<file path="src/rtl/seq_mult_pkg.sv">
// Shared types and helpers for the sequential array multiplier.
// Sizing is parametric, so STEPS/CNT_W are provided as functions evaluated by the top.
package seq_mult_pkg;

    typedef enum logic [1:0] {IDLE, BUSY, DONE} state_t;

    function automatic int steps_f(input int width, input int bpc);
        return width / bpc;
    endfunction

    function automatic int cnt_w_f(input int steps);
        return (steps > 1) ? $clog2(steps) : 1;
    endfunction

    // Partial product at the widest legal size; callers truncate to 2*WIDTH.
    function automatic logic [63:0] partial_product(input logic [32:0] a_mag,
                                                    input logic [3:0]  bits,
                                                    input int unsigned shift);
        logic [63:0] prod;
        prod = 64'(a_mag) * 64'(bits);
        return prod << shift;
    endfunction

endpackage

</file>
<file path="src/rtl/mult_add_row.sv">
// Combinational ripple adder row built from half/full adder cells.
// Carry out of the MSB is dropped; the accumulator width makes it always zero.
module half_adder (
    input  logic a_i,
    input  logic b_i,
    output logic s_o,
    output logic c_o
);
    assign s_o = a_i ^ b_i;
    assign c_o = a_i & b_i;
endmodule

module full_adder (
    input  logic a_i,
    input  logic b_i,
    input  logic c_i,
    output logic s_o,
    output logic c_o
);
    assign s_o = a_i ^ b_i ^ c_i;
    assign c_o = (a_i & b_i) | (c_i & (a_i ^ b_i));
endmodule

module mult_add_row #(
    parameter int N = 16
) (
    input  logic [N-1:0] x_i,
    input  logic [N-1:0] y_i,
    output logic [N-1:0] sum_o
);
    logic [N-1:0] carry;

    half_adder u_ha (.a_i(x_i[0]), .b_i(y_i[0]), .s_o(sum_o[0]), .c_o(carry[0]));

    for (genvar i = 1; i < N; i++) begin : g_fa
        full_adder u_fa (
            .a_i(x_i[i]), .b_i(y_i[i]), .c_i(carry[i-1]),
            .s_o(sum_o[i]), .c_o(carry[i])
        );
    end

    logic unused_carry;
    assign unused_carry = carry[N-1];
endmodule

</file>
<file path="src/rtl/seq_array_mult.sv">
// Multi-cycle shift-and-add multiplier, BITS_PER_CYCLE multiplier bits per BUSY cycle.
// Define MULT_SIGNED_EN for two's-complement operands and product.
module seq_array_mult
    import seq_mult_pkg::*;
#(
    parameter int WIDTH          = 8,
    parameter int BITS_PER_CYCLE = 1
) (
    input  logic               clk,
    input  logic               rst_n,
    input  logic               in_valid,
    output logic               in_ready,
    input  logic [WIDTH-1:0]   a,
    input  logic [WIDTH-1:0]   b,
    output logic               out_valid,
    input  logic               out_ready,
    output logic [2*WIDTH-1:0] p,
    output logic               busy
);
    localparam int STEPS = steps_f(WIDTH, BITS_PER_CYCLE);
    localparam int CNT_W = cnt_w_f(STEPS);
    localparam int PW    = 2 * WIDTH;

    state_t           state_q;
    logic [CNT_W-1:0] cnt_q;
    logic             fin_q;
    logic [WIDTH:0]   a_q;
    logic [WIDTH-1:0] b_q;
    logic [PW-1:0]    acc_q;
    logic [PW-1:0]    p_q;
    logic             in_ready_q;
    logic             out_valid_q;
    logic             busy_q;

    logic [WIDTH:0]          a_mag;
    logic [WIDTH-1:0]        b_mag;
    logic [PW-1:0]           result;
    logic [BITS_PER_CYCLE-1:0] chunk;
    logic [PW-1:0]           pp;
    logic [PW-1:0]           acc_d;

`ifdef MULT_SIGNED_EN
    logic           sign_q;
    logic [WIDTH:0] a_ext;

    // Extra bit keeps the most-negative multiplicand exact as a magnitude.
    assign a_ext  = {a[WIDTH-1], a};
    assign a_mag  = a_ext[WIDTH] ? (~a_ext + 1'b1) : a_ext;
    assign b_mag  = b[WIDTH-1] ? (~b + 1'b1) : b;
    assign result = sign_q ? (~acc_q + 1'b1) : acc_q;
`else
    assign a_mag  = {1'b0, a};
    assign b_mag  = b;
    assign result = acc_q;
`endif

    assign chunk = b_q[int'(cnt_q) * BITS_PER_CYCLE +: BITS_PER_CYCLE];
    assign pp    = PW'(partial_product(33'(a_q), 4'(chunk),
                                       int'(cnt_q) * BITS_PER_CYCLE));

    mult_add_row #(.N(PW)) u_row (
        .x_i  (acc_q),
        .y_i  (pp),
        .sum_o(acc_d)
    );

    // One extra BUSY cycle after the last step so p loads from the settled acc.
    always_ff @(posedge clk or negedge rst_n) begin
        if (!rst_n) begin
            state_q     <= IDLE;
            cnt_q       <= '0;
            fin_q       <= 1'b0;
            a_q         <= '0;
            b_q         <= '0;
            acc_q       <= '0;
            p_q         <= '0;
            in_ready_q  <= 1'b1;
            out_valid_q <= 1'b0;
            busy_q      <= 1'b0;
`ifdef MULT_SIGNED_EN
            sign_q      <= 1'b0;
`endif
        end else begin
            case (state_q)
                IDLE: begin
                    if (in_valid) begin
                        a_q        <= a_mag;
                        b_q        <= b_mag;
                        acc_q      <= '0;
                        cnt_q      <= '0;
                        fin_q      <= 1'b0;
`ifdef MULT_SIGNED_EN
                        sign_q     <= a[WIDTH-1] ^ b[WIDTH-1];
`endif
                        state_q    <= BUSY;
                        in_ready_q <= 1'b0;
                        busy_q     <= 1'b1;
                    end
                end
                BUSY: begin
                    if (fin_q) begin
                        p_q         <= result;
                        fin_q       <= 1'b0;
                        state_q     <= DONE;
                        out_valid_q <= 1'b1;
                    end else begin
                        acc_q <= acc_d;
                        cnt_q <= cnt_q + 1'b1;
                        if (cnt_q == CNT_W'(STEPS - 1))
                            fin_q <= 1'b1;
                    end
                end
                DONE: begin
                    if (out_ready) begin
                        state_q     <= IDLE;
                        out_valid_q <= 1'b0;
                        busy_q      <= 1'b0;
                        in_ready_q  <= 1'b1;
                    end
                end
                default: begin
                    state_q     <= IDLE;
                    in_ready_q  <= 1'b1;
                    out_valid_q <= 1'b0;
                    busy_q      <= 1'b0;
                end
            endcase
        end
    end

    assign in_ready  = in_ready_q;
    assign out_valid = out_valid_q;
    assign busy      = busy_q;
    assign p         = p_q;

endmodule

</file>
<file path="config.mk">
export PLATFORM = asap7
export DESIGN_NAME = seq_array_mult
export DESIGN_NICKNAME = d
export VERILOG_FILES = /design/src/rtl/seq_mult_pkg.sv /design/src/rtl/mult_add_row.sv /design/src/rtl/seq_array_mult.sv
export SDC_FILE = /design/constraint.sdc
export NUM_CORES = 1
export LEC_CHECK = 0
export ABC_AREA = 1
export BUFFER_PORTS_ARGS = -buffer_cell BUFx2_ASAP7_75t_R
export CAP_MARGIN = 30
export CORE_ASPECT_RATIO = 0.8
export CORE_MARGIN = 1
export CORE_UTILIZATION = 45
export CORNER = TC
export CTS_CLUSTER_SIZE = 25
export DETAILED_ROUTE_END_ITERATION = 10
export HOLD_SLACK_MARGIN = 2.0
export PLACE_DENSITY = 0.64
export SLEW_MARGIN = 10
export SYNTH_ARGS = -nofsm -noshare
export SYNTH_HDL_FRONTEND = slang
export SYNTH_SLANG_ARGS = --single-unit
</file>
<file path="constraint.sdc">
# times in ps, capacitances in fF
create_clock -name clk -period 1930 [get_ports clk]
set_input_delay 386 -clock clk [delete_from_list [all_inputs] [get_ports clk]]
set_output_delay 386 -clock clk [all_outputs]
set_load 3 [all_outputs]
</file>
<file path="asap7_excerpts/config.mk">
# Excerpt of asap7/config.mk
# The design's config.mk overrides what is set with ?=.
export DONT_USE_CELLS          = *x1p*_ASAP7* *xp*_ASAP7*
export DONT_USE_CELLS          += SDF* ICG*
export PLACE_DENSITY ?= 0.60
export MIN_ROUTING_LAYER       ?= M2
export MIN_CLK_ROUTING_LAYER   ?= M4
export MAX_ROUTING_LAYER       ?= M7
</file>
<file path="asap7_excerpts/tech.lef">
# Excerpt of asap7/lef/asap7_tech_1x_201209.lef
LAYER M2
  TYPE ROUTING ;
  DIRECTION HORIZONTAL ;
  WIDTH 0.018 ;
  PITCH 0.045 0.036 ;
END M2
LAYER M3
  TYPE ROUTING ;
  DIRECTION VERTICAL ;
  PITCH 0.036 ;
  WIDTH 0.018 ;
END M3
LAYER M4
  TYPE ROUTING ;
  DIRECTION HORIZONTAL ;
  PITCH 0.048 ;
  WIDTH 0.024 ;
END M4
LAYER M5
  TYPE ROUTING ;
  DIRECTION VERTICAL ;
  PITCH 0.048 ;
  WIDTH 0.024 ;
END M5
LAYER M6
  TYPE ROUTING ;
  DIRECTION HORIZONTAL ;
  PITCH 0.064 ;
  WIDTH 0.032 ;
END M6
LAYER M7
  TYPE ROUTING ;
  DIRECTION VERTICAL ;
  PITCH 0.064 ;
  WIDTH 0.032 ;
  TYPE ROUTING ;
  DIRECTION VERTICAL ;
END M7
# Excerpt of asap7/lef/asap7sc7p5t_28_R_1x_220121a.lef
SITE asap7sc7p5t
  CLASS CORE ;
  SIZE 0.054 BY 0.270 ;
END asap7sc7p5t
</file>
<file path="asap7_excerpts/setRC.tcl">
# Excerpt of asap7/setRC.tcl
# kohm/um and fF/um, for estimates until the routed wires are extracted.
set_layer_rc -layer M2 -resistance 4.62311E-02 -capacitance 1.84542E-01
set_layer_rc -layer M3 -resistance 3.63251E-02 -capacitance 1.53955E-01
set_layer_rc -layer M4 -resistance 2.03083E-02 -capacitance 1.89434E-01
set_layer_rc -layer M5 -resistance 1.93005E-02 -capacitance 1.71593E-01
set_layer_rc -layer M6 -resistance 1.18619E-02 -capacitance 1.76146E-01
set_layer_rc -layer M7 -resistance 1.25311E-02 -capacitance 1.47030E-01
set_wire_rc -signal -resistance 3.23151E-02 -capacitance 1.73323E-01
set_wire_rc -clock -resistance 5.13971E-02 -capacitance 1.44549E-01
</file>
<file path="asap7_excerpts/cells.lib">
/* An excerpt, not the whole library; the values are those that the flow read. Cells: for some kinds
   of gate, the type with the most total area after synthesis of run 1. Some cells of the worst
   setup path after synthesis of run 1 are included. Some of that path's arcs have their delay
   table, with only the index points near the path's slews and loads. All files have the units and
   conditions of the first. Everything else is left out. */
/* asap7/lib/NLDM/asap7sc7p5t_AO_RVT_TT_nldm_211120.lib.gz */
library (asap7sc7p5t_AO_RVT_TT_nldm_211120) {
  delay_model : table_lookup;
  capacitive_load_unit (1,ff);
  leakage_power_unit : "1pW";
  time_unit : "1ps";
  voltage_unit : "1V";
  input_threshold_pct_fall : 50;
  input_threshold_pct_rise : 50;
  nom_temperature : 25;
  nom_voltage : 0.7;
  output_threshold_pct_fall : 50;
  output_threshold_pct_rise : 50;
  slew_lower_threshold_pct_fall : 10;
  slew_lower_threshold_pct_rise : 10;
  slew_upper_threshold_pct_fall : 90;
  slew_upper_threshold_pct_rise : 90;
  operating_conditions (PVT_0P7V_25C) {
    process : 1;
    temperature : 25;
    voltage : 0.7;
  }
  lu_table_template (delay_template_7x7_x1) {
    variable_1 : input_net_transition;
    variable_2 : total_output_net_capacitance;
  }
  cell (AO21x1_ASAP7_75t_R) {
    area : 0.08748;
    leakage_power () {
      value : 121.333;
    }
    pin (Y) {
      direction : output;
      function : "(A1 * A2) + (B)";
    }
    pin (A1) {
      direction : input;
      capacitance : 0.556025;
    }
    pin (A2) {
      direction : input;
      capacitance : 0.57002;
    }
    pin (B) {
      direction : input;
      capacitance : 0.570737;
    }
  }
  cell (AOI21x1_ASAP7_75t_R) {
    area : 0.11664;
    pin (Y) {
      direction : output;
      function : "(!A1 * !B) + (!A2 * !B)";
      timing () {
        related_pin : "A1";
        timing_sense : negative_unate;
        timing_type : combinational;
        cell_rise (delay_template_7x7_x1) {
          index_1 ("5, 10, 20");
          index_2 ("5.76, 11.52");
          values ( \
            "29.631, 51.928", \
            "31.0021, 53.3398", \
            "33.635, 56.0495" \
          );
        }
      }
    }
    pin (A1) {
      direction : input;
      capacitance : 1.11252;
    }
    pin (A2) {
      direction : input;
      capacitance : 0.963289;
    }
    pin (B) {
      direction : input;
      capacitance : 1.13437;
    }
  }
}
/* asap7/lib/NLDM/asap7sc7p5t_INVBUF_RVT_TT_nldm_220122.lib.gz */
library (asap7sc7p5t_INVBUF_RVT_TT_nldm_211120) {
  lu_table_template (delay_template_7x7_x1) {
    variable_1 : input_net_transition;
    variable_2 : total_output_net_capacitance;
  }
  cell (BUFx12f_ASAP7_75t_R) {
    area : 0.26244;
    pin (Y) {
      direction : output;
      function : "A";
      timing () {
        related_pin : "A";
        timing_sense : positive_unate;
        timing_type : combinational;
        cell_fall (delay_template_7x7_x1) {
          index_1 ("20, 40");
          index_2 ("5.76, 11.52, 23.04, 46.08");
          values ( \
            "21.6225, 23.9807, 27.9103, 34.9016", \
            "27.5888, 30.0249, 34.0631, 41.1239" \
          );
        }
      }
    }
    pin (A) {
      direction : input;
      capacitance : 2.34288;
    }
  }
  cell (INVx1_ASAP7_75t_R) {
    area : 0.04374;
    leakage_power () {
      value : 51.1588;
    }
    pin (Y) {
      direction : output;
      function : "!A";
      timing () {
        related_pin : "A";
        timing_sense : negative_unate;
        timing_type : combinational;
        cell_fall (delay_template_7x7_x1) {
          index_1 ("10, 20, 40, 80");
          index_2 ("1.44, 2.88");
          values ( \
            "10.1596, 14.8368", \
            "13.3743, 18.4017", \
            "17.8226, 24.5832", \
            "23.7179, 33.1966" \
          );
        }
      }
    }
    pin (A) {
      direction : input;
      capacitance : 0.619928;
    }
  }
}
/* asap7/lib/NLDM/asap7sc7p5t_OA_RVT_TT_nldm_211120.lib.gz */
library (asap7sc7p5t_OA_RVT_TT_nldm_211120) {
  lu_table_template (delay_template_7x7_x1) {
    variable_1 : input_net_transition;
    variable_2 : total_output_net_capacitance;
  }
  cell (OAI21x1_ASAP7_75t_R) {
    area : 0.11664;
    leakage_power () {
      value : 140.085;
    }
    pin (Y) {
      direction : output;
      function : "(!A1 * !A2) + (!B)";
      timing () {
        related_pin : "A1";
        timing_sense : negative_unate;
        timing_type : combinational;
        cell_fall (delay_template_7x7_x1) {
          index_1 ("20, 40, 80");
          index_2 ("0.72, 1.44");
          values ( \
            "10.4612, 12.9974", \
            "12.9795, 16.0822", \
            "16.2554, 20.3794" \
          );
        }
      }
    }
    pin (A1) {
      direction : input;
      capacitance : 1.1124;
    }
    pin (A2) {
      direction : input;
      capacitance : 0.952497;
    }
    pin (B) {
      direction : input;
      capacitance : 1.25069;
    }
  }
}
/* asap7/lib/NLDM/asap7sc7p5t_SEQ_RVT_TT_nldm_220123.lib */
library (asap7sc7p5t_SEQ_RVT_TT_nldm_220123) {
  cell (DFFASRHQNx1_ASAP7_75t_R) {
    area : 0.37908;
    leakage_power () {
      value : 288.555;
    }
    pin (QN) {
      direction : output;
      function : "IQN";
    }
    pin (CLK) {
      direction : input;
      capacitance : 0.462899;
    }
    pin (D) {
      direction : input;
      capacitance : 0.561679;
    }
    pin (RESETN) {
      direction : input;
      capacitance : 0.73979;
    }
    pin (SETN) {
      direction : input;
      capacitance : 1.07945;
    }
    ff (IQN,IQNN) {
      clear : "!SETN";
      clocked_on : "CLK";
      next_state : "!D";
      preset : "!RESETN";
    }
  }
}
/* asap7/lib/NLDM/asap7sc7p5t_SIMPLE_RVT_TT_nldm_211120.lib.gz */
library (asap7sc7p5t_SIMPLE_RVT_TT_nldm_211120) {
  lu_table_template (delay_template_7x7_x1) {
    variable_1 : input_net_transition;
    variable_2 : total_output_net_capacitance;
  }
  cell (NOR2x1_ASAP7_75t_R) {
    area : 0.08748;
    pin (Y) {
      direction : output;
      function : "(!A * !B)";
      timing () {
        related_pin : "B";
        timing_sense : negative_unate;
        timing_type : combinational;
        cell_rise (delay_template_7x7_x1) {
          index_1 ("10, 20");
          index_2 ("0.72, 1.44, 2.88");
          values ( \
            "9.71345, 12.7294, 18.3724", \
            "12.2779, 15.8252, 21.623" \
          );
        }
      }
    }
    pin (A) {
      direction : input;
      capacitance : 1.00136;
    }
    pin (B) {
      direction : input;
      capacitance : 1.01718;
    }
  }
}
</file>
* Use of the excerpt's cells after synthesis of run 1 *
cells by type
  cell                           count  total area (um^2)
  DFFASRHQNx1                    57     21.608
  AO21x1                         51     4.461
  OAI21x1                        33     3.849
  AOI21x1                        29     3.383
  INVx1                          72     3.149
  NOR2x1                         33     2.887
  BUFx12f                        2      0.525
  types not in the excerpt (20)  118    12.670
  total                          395    52.532

* Slew, load and delay along the worst setup path after synthesis of run 1 *
OpenSTA, ideal clock, no wires.

start of the path
  kind = register to register
  launch clock arrival = 0.0 ps

arc by arc
  cell            timing arc  transitions   slew at the input (ps)  fanout  load capacitance (fF)  arc delay (ps)  arrival at the output (ps)
  DFFASRHQNx1     CLK to QN   rise to fall  0.0                     1       2.34                   62.1            62.1
  BUFx12f         A to Y      fall to fall  34.3                    7       13.68                  29.0            91.1
  NOR2x1          B to Y      fall to rise  14.3                    2       1.73                   15.2            106.4
  OAI21x1         A1 to Y     rise to fall  22.5                    1       1.11                   12.2            118.6
  AOI21x1         A1 to Y     fall to rise  15.4                    7       8.54                   43.2            161.8
  NOR2x2          A to Y      rise to fall  82.0                    2       1.90                   26.1            187.9
  OAI21x1         A2 to Y     fall to rise  26.6                    2       2.09                   21.3            209.1
  NAND2x1         A to Y      rise to fall  32.2                    2       1.54                   15.4            224.6
  OR3x1           A to Y      fall to fall  16.8                    1       1.83                   33.9            258.5
  FAx1            A to CON    fall to rise  19.7                    1       0.62                   23.1            281.6
  INVx1           A to Y      rise to fall  37.5                    1       2.00                   19.8            301.4
  FAx1            B to CON    fall to rise  22.0                    1       0.62                   25.0            326.3
  (+12 left out)  n/a         n/a           n/a                     n/a     n/a                    n/a             n/a
  FAx1            B to CON    rise to fall  56.8                    1       0.62                   28.7            632.5
  INVx1           A to Y      fall to rise  31.1                    1       2.00                   20.9            653.4
  FAx1            B to CON    rise to fall  25.1                    1       2.00                   29.7            683.0
  FAx1            B to CON    fall to rise  39.5                    1       0.62                   30.4            713.4
  INVx1           A to Y      rise to fall  37.5                    1       2.00                   19.8            733.2
  FAx1            B to CON    fall to rise  22.0                    1       0.62                   25.0            758.2
  INVx1           A to Y      rise to fall  37.5                    1       1.83                   19.0            777.2
  FAx1            A to CON    fall to rise  21.1                    1       0.62                   23.4            800.6
  INVx1           A to Y      rise to fall  37.5                    1       1.83                   19.0            819.7
  FAx1            A to SN     fall to rise  21.1                    1       0.55                   35.9            855.6
  AND3x1          B to Y      rise to rise  34.4                    1       0.56                   28.3            883.9
  AO21x1          B to Y      rise to rise  12.0                    1       0.56                   15.4            899.3

at the end point
  arrival time = 899.3 ps
  required time = 1910.8 ps
  setup slack = 1011.5 ps

==> reports/results.tsv, run 1 <==
metric	value	unit
crit_path_end_kind	flip-flop	
fmax	905	MHz
layout_commonest_cell	INVx1	
synth_top_area_share	41.1	%
max_stage_delay	116	ps
hold_ws	57.4	ps
numPortBuffers	38	
whs_path_depth	1	
grt_pass1_vias	3368	
fin_crit	1105	ps
ys_seq_area_share	41.1	%
gr-total-overflow	0	
cts.repair.resized	0	
track_usage	7.48	%
cts_setup_buffers	0	
cts_tree	done	
drc	0	
hold_buffers	0	
worst_slew_pin_slew	196	ps
vias_per_cell	6.27	
diodes	0	
slowest_stage	DFFASRHQNx1	
dieHeight	11.7	um
fp.dieW	14.1	um
cts_buffers	9	
final_nets	518	
dieArea	164	um^2
worstPathMaxFanout	17	
first_pass_iters	3	
cp_common_cell	FAx1	
initial_core_util	46.2	%
drive_above_1_share	14.7	%
syn_avg_cell_area	0.133	um^2
synth_area	52.5	um^2
grt_max_degree	58	
h-tree-depth	3	
vias	3503	
path_clk_slew	20	ps
synth.distinct_cells	27	
p_per_area	3840	nW/um^2
ys_seq_elements	57	
timing_hold_violations_final	0	
ant_nets	0	
syn2layout_area_growth	14.2	%
fin_util	52.7	%
min_path_type	flip-flop to flip-flop	
rr_worst_depth	33	
clkSinkCount	57	
setup_viol	0	
cts_root_buffer	BUFx4	
synth.area.top_cells	DFFASRHQNx1 (41%), AO21x1 (8.5%), OAI21x1 (7.3%)	
relSlewSlack	38.8	%
final_cell_mix	INVx1 (72), DFFASRHQNx1 (57), TIEHIx1 (57)	
startpoint_type	flip-flop	
synthCells	395	
num_io_pins	39	
critPathArrivalTime	1149	ps
wl	938	um
drt-initial-drc-count	63	
slew_violations	0	
final.setup.tns	0	ps
yosys.area.top_type	DFFASRHQNx1	
dpl.hpwl	693	um
maxCapViolCount	0	
status	finished, final reports clean	
routabilityCongestion	0.554	
coreArea	114	um^2
skew	3.22	ps
fin_crit_sh	57.3	%
p_leak	0.0387	uW
grt_first_pass_wirelength	1590	um
row_count	35	
required	1974	ps
grt_setup_unrepaired	no	
ir_drop	0.719	mV
yosysWarnings	1	
clk_latency	61	ps
criticalPathCategory	flip-flop to flip-flop	
wl_per_cell	1.68	um
cts_buffer_depth	2	
-- cells in the mapped netlist (all sizes together) --
cell        n
INV        76
DFFASRHQN  57
AO21       51
NOR2       38
AND3       34
OAI21      33
AOI21      29
NAND2      21
BUF        20
FA         14
OR3         9
NAND3       4
AO32        2
OA21        2
AND2        1
AO22        1
OR2         1
TIEHI       1
XOR2        1
-- power breakdown --
| group | internal (uW) | switching, uW |
|---|---|---|
| combinational | 51.8 | 87.1 |
| sequential | 50.9 | 11.9 |
| clock | 16.1 | 12.7 |
| total | 119 | 112 |
-- cell families after synthesis --
logic type	count (synthesis)	synth area share, %
AOI/OAI and AO/OA	118	23.3
and+or+nand+nor	108	19.2
buffers and inverters	96	10.5
DFF	57	41.1
adders and majority gates	14	5.44
xor gates and xnor gates	1	0.333
other	1	0.0833
-- layout make-up --
type                            instances  area [um^2]
Clock inverter                          1       0.0729
Sequential cell                        57         21.6
Clock buffer                           15         1.72
Tap cell                               70         2.04
Inverter                               76         3.56
Timing Repair Buffer                   42         3.12
Tie cell                               57         2.49
Fill cell                             635         53.8
Multi-Input combinational cell        241         25.4
-- metrics by stage --
step                      power (uW)  setup WS [ps]  std cells  area [um^2]
after floorplan                  190           1011        451         55.0
after global routing             241            778        559         60.0
final                            230            825        559         60.0
after global placement           202            853        543         58.2
after CTS                        232            823        559         60.0
after detailed placement         203            827        543         58.2
-- worst paths after layout --
kind,startpoint,end,slack (ps)
hold reg to reg,acc_q[9],acc_q[9],57
setup / recovery,cnt_q[2],acc_q[14],825
setup reg to reg,cnt_q[2],acc_q[14],825
max in group asynchronous,rst_n,in_ready,1484
min in group asynchronous,rst_n,p[13],359
hold / removal,acc_q[9],acc_q[9],57
-- metal layers --
| metal | routed length [um] | share of wire, % | GRT usage [%] | vias to the layer above |
|---|---|---|---|---|
| M7 | 0 | 0 | 0 | - |
| M3 | 425 | 45 | 13.2 | 151 |
| M4 | 71 | 7.6 | 2.84 | 32 |
| M1 | - | - | - | 1353 |
| M5 | 27 | 2.9 | 2.17 | 0 |
| M6 | 0 | 0 | 0 | 0 |
| M2 | 413 | 44 | 18.9 | 1967 |
-- registers in the layout (all words and copies together), names as in the netlist --
name	flops
p	16
cnt_q	3
in_ready	1
fin_q	1
busy	1
acc_q	16
out_valid	1
state_q	2
b_q	8
a_q	8
-- critical path: cells and delay by family, from the launching register on --
| family | cells | cell delay, ps |
|---|---|---|
| simple gates | 4 | 109 |
| buf+inv | 12 | 330 |
| fa+ha+maj | 14 | 397 |
| compound gates | 3 | 129 |
| flops | 1 | 116 |
(Power assumes the default switching activity.)
==> run 2: changes to the inputs <==
- clock period: 1930 -> 1121 ps (I/O delays scaled with it)
==> reports/results.tsv, run 2 (synthesized netlist as in run 1, its figures left out) <==
metric	value	unit
cp_common_cell	FAx1	
worst_slew_pin_slew	199	ps
cts_tree	done	
cts.repair.resized	0	
max_stage_delay	124	ps
drive_above_1_share	14.7	%
wl	916	um
path_clk_slew	19	ps
h-tree-depth	3	
maxCapViolCount	0	
dieArea	164	um^2
skew	4.52	ps
startpoint_type	flip-flop	
wl_per_cell	1.64	um
fin_crit	1027	ps
vias	3464	
row_count	35	
reg2reg_slack	94	ps
rr_worst_depth	35	
rr_endpoint	acc_q[14]	
drc	0	
grt_first_pass_wirelength	1570	um
timing_hold_violations_final	0	
ant_nets	0	
timing.final.ws_setup	93.6	ps
initial_core_util	46.2	%
clkSinkCount	57	
path_buf_inv	12	
track_usage	7.33	%
p_leak	0.0390	uW
dpl.hpwl	675	um
min_path_type	flip-flop to flip-flop	
cp-startpoint	cnt_q[0]	
setup_viol	0	
drt-initial-drc-count	116	
cts_root_buffer	BUFx4	
first_pass_iters	3	
fp.dieW	14.1	um
ir_drop	1.26	mV
whs_endpoint	acc_q[10]	
relSlewSlack	37.9	%
criticalPathCategory	flip-flop to flip-flop	
cts_buffer_depth	2	
final_nets	520	
clk_latency	62	ps
coreArea	114	um^2
hold_buffers	0	
cts_buffers	9	
crit_family	adder cells	
dieHeight	11.7	um
routabilityCongestion	0.558	
num_io_pins	39	
r2r-start	cnt_q[0]	
syn2layout_area_growth	14.5	%
grt_pass1_vias	3459	
dp_slack	94.1	ps
slowest_stage	DFFASRHQNx1	
p_per_area	6580	nW/um^2
numPortBuffers	38	
worstPathMaxFanout	18	
whs_path_depth	1	
cts_setup_buffers	0	
slew_violations	0	
vias_per_cell	6.20	
status	finished, final reports clean	
min_from	acc_q[10]	
fin_crit_sh	91.7	%
required	1164	ps
critPathArrivalTime	1070	ps
gr-total-overflow	0	
fmax	973	MHz
final_cell_mix	INVx1 (72), DFFASRHQNx1 (57), TIEHIx1 (57)	
grt_setup_unrepaired	no	
crit_path_end_kind	flip-flop	
final.setup.tns	0	ps
layout_commonest_cell	INVx1	
diodes	0	
grt_max_degree	58	
-- run 2: cell count changes in the layout (fill, tap and decap cells not counted) --
cell	delta
BUFx10	+1
BUFx3	+2
BUFx2	-3
-- run 2: final cells by class --
class / instances / area [um^2]
fill: 645 / 53.6
multi-input combinational: 241 / 25.4
sequential: 57 / 21.6
inverter: 76 / 3.56
timing repair buffer: 44 / 3.30
tie: 57 / 2.49
tap: 70 / 2.04
clock buffer: 13 / 1.71
clock inverter: 1 / 0.0729
-- run 2: worst max-delay path by stage --
stage               slack [ps]  depth (start not counted)         to
finish                      94                         35  acc_q[14]
global placement           107                         35  acc_q[14]
detailed placement          94                         35  acc_q[14]
floorplan                  202                         35  acc_q[14]
CTS                         84                         35  acc_q[14]
global route                46                         35  acc_q[14]
-- run 2: report_power, final --
group          switching (uW)  internal, uW
Combinational             148          89.5
Sequential               21.1          87.2
Clock                    21.3          28.8
-- run 2: metal layers --
| metal | GRT usage [%] | routed length (um) |
|---|---|---|
| M2 | 17.6 | 400 |
| M3 | 13.5 | 421 |
| M4 | 2.81 | 61 |
| M5 | 2.35 | 32 |
| M6 | 0 | 0 |
| M7 | 0 | 0 |
-- run 2: metrics by stage --
stage	utilization, %	area (um^2)	cells	hold WS [ps]	power (uW)
6_report	52.9	60.2	559	56.3	396
5_1_grt	52.9	60.2	559	58.1	414
4_1_cts	52.9	60.2	559	56.4	399
3_5_place_dp	51.3	58.4	545	56.9	349
3_3_place_gp	51.3	58.4	545	56.4	347
2_1_floorplan	-	55.0	451	54.8	328
==> run 3: changes to the inputs <==
- CORE_UTILIZATION: 45 -> 60
- PLACE_DENSITY: 0.64 -> 0.81
==> reports/results.tsv, run 3 (synthesized netlist as in run 1, its figures left out) <==
metric	value	unit
final_nets	520	
vias_per_cell	6.47	
wl	893	um
fin_crit_sh	92.2	%
criticalPathCategory	flip-flop to flip-flop	
worstPathMaxFanout	18	
initial_core_util	62.2	%
clkSinkCount	57	
syn2layout_area_growth	13.1	%
required	1166	ps
fp.dieW	12.5	um
relSlewSlack	39.4	%
p_leak	0.0381	uW
cts.repair.resized	0	
slew_violations	0	
wl_per_cell	1.62	um
grt_setup_unrepaired	no	
crit_path_end_kind	flip-flop	
p_per_area	6480	nW/um^2
row_count	30	
grt_pass1_vias	3308	
startpoint_type	flip-flop	
slowest_stage	DFFASRHQNx1	
fmax	967	MHz
timing_hold_violations_final	0	
ir_drop	2.46	mV
skew	5.37	ps
fin_crit	1034	ps
final.setup.tns	0	ps
drive_above_1_share	15.1	%
cts_root_buffer	BUFx2	
diodes	0	
hold_buffers	0	
cts_setup_buffers	0	
min_path_type	flip-flop to flip-flop	
grt_first_pass_wirelength	1490	um
numPortBuffers	38	
path_clk_slew	31	ps
total_power	385	uW
coreArea	84.4	um^2
cp_common_cell	FAx1	
h-tree-depth	3	
max_stage_delay	128	ps
maxCapViolCount	0	
dieArea	129	um^2
critPathArrivalTime	1079	ps
num_io_pins	39	
vias	3567	
drc	0	
worst_slew_pin_slew	194	ps
cts_buffers	9	
cts_buffer_depth	2	
clk_latency	62	ps
dieHeight	10.4	um
final_cell_mix	INVx1 (72), DFFASRHQNx1 (57), TIEHIx1 (57)	
gr-total-overflow	0	
first_pass_iters	3	
track_usage	8.84	%
layout_commonest_cell	INVx1	
dpl.hpwl	676	um
routabilityCongestion	0.560	
drt-initial-drc-count	67	
grt_max_degree	58	
status	finished, final reports clean	
ant_nets	0	
setup_viol	0	
cts_tree	done	
[run 3: final cells by class]
class,count,area (um^2)
Timing Repair Buffer,44,3.30
Tie cell,57,2.49
Clock inverter,4,0.321
Sequential cell,57,21.6
Multi-Input combinational cell,241,25.4
Fill cell,482,25.0
Inverter,76,3.56
Clock buffer,12,1.01
Tap cell,60,1.75
[run 3: critical path, delay by kind of cell (launching register included)]
kind | cells | cell delay, ps
fa+ha+maj | 14 | 397
buf+inv | 12 | 258
flops | 1 | 128
simple gates | 5 | 126
compound gates | 4 | 101
[run 3: power by group]
part | internal, uW | switching, uW | total (uW)
Sequential | 86.8 | 21.3 | 108
Combinational | 89.5 | 149 | 239
Clock | 15.0 | 23.2 | 38.2
[run 3: per-layer routing]
layer,vias up,routed length (um),track usage [%]
M7,-,0,0
M6,0,0,0
M5,0,30,2.61
M4,32,94,3.12
M3,209,440,16.7
M2,1970,327,21.2
M1,1356,-,-
[run 3: stage by stage]
| stage | util (%) | worst slack (ps) | std cells | hold WS, ps | area [um^2] |
|---|---|---|---|---|---|
| final | 70.4 | 87.2 | 551 | 56.7 | 59.4 |
| after global routing | 70.4 | 36.1 | 551 | 57.8 | 59.4 |
| after CTS | 70.4 | 78.9 | 551 | 55.7 | 59.4 |
| after detailed placement | 68.8 | 87.2 | 535 | 57.3 | 58.1 |
| after global placement | 68.8 | 112 | 535 | 56.6 | 58.1 |
| after floorplan | - | 202 | 451 | 54.8 | 55.0 |
[run 3: worst paths after layout]
path	endpoint	start	cells past startpoint	slack [ps]
worst max-delay path	acc_q[14]	cnt_q[0]	35	87
min in group asynchronous	p[13]	rst_n	2	199
worst min-delay path	acc_q[9]	acc_q[9]	1	57
worst max register to register	acc_q[14]	cnt_q[0]	35	87
max in group asynchronous	in_ready	rst_n	2	843
worst min register to register	acc_q[9]	acc_q[9]	1	57
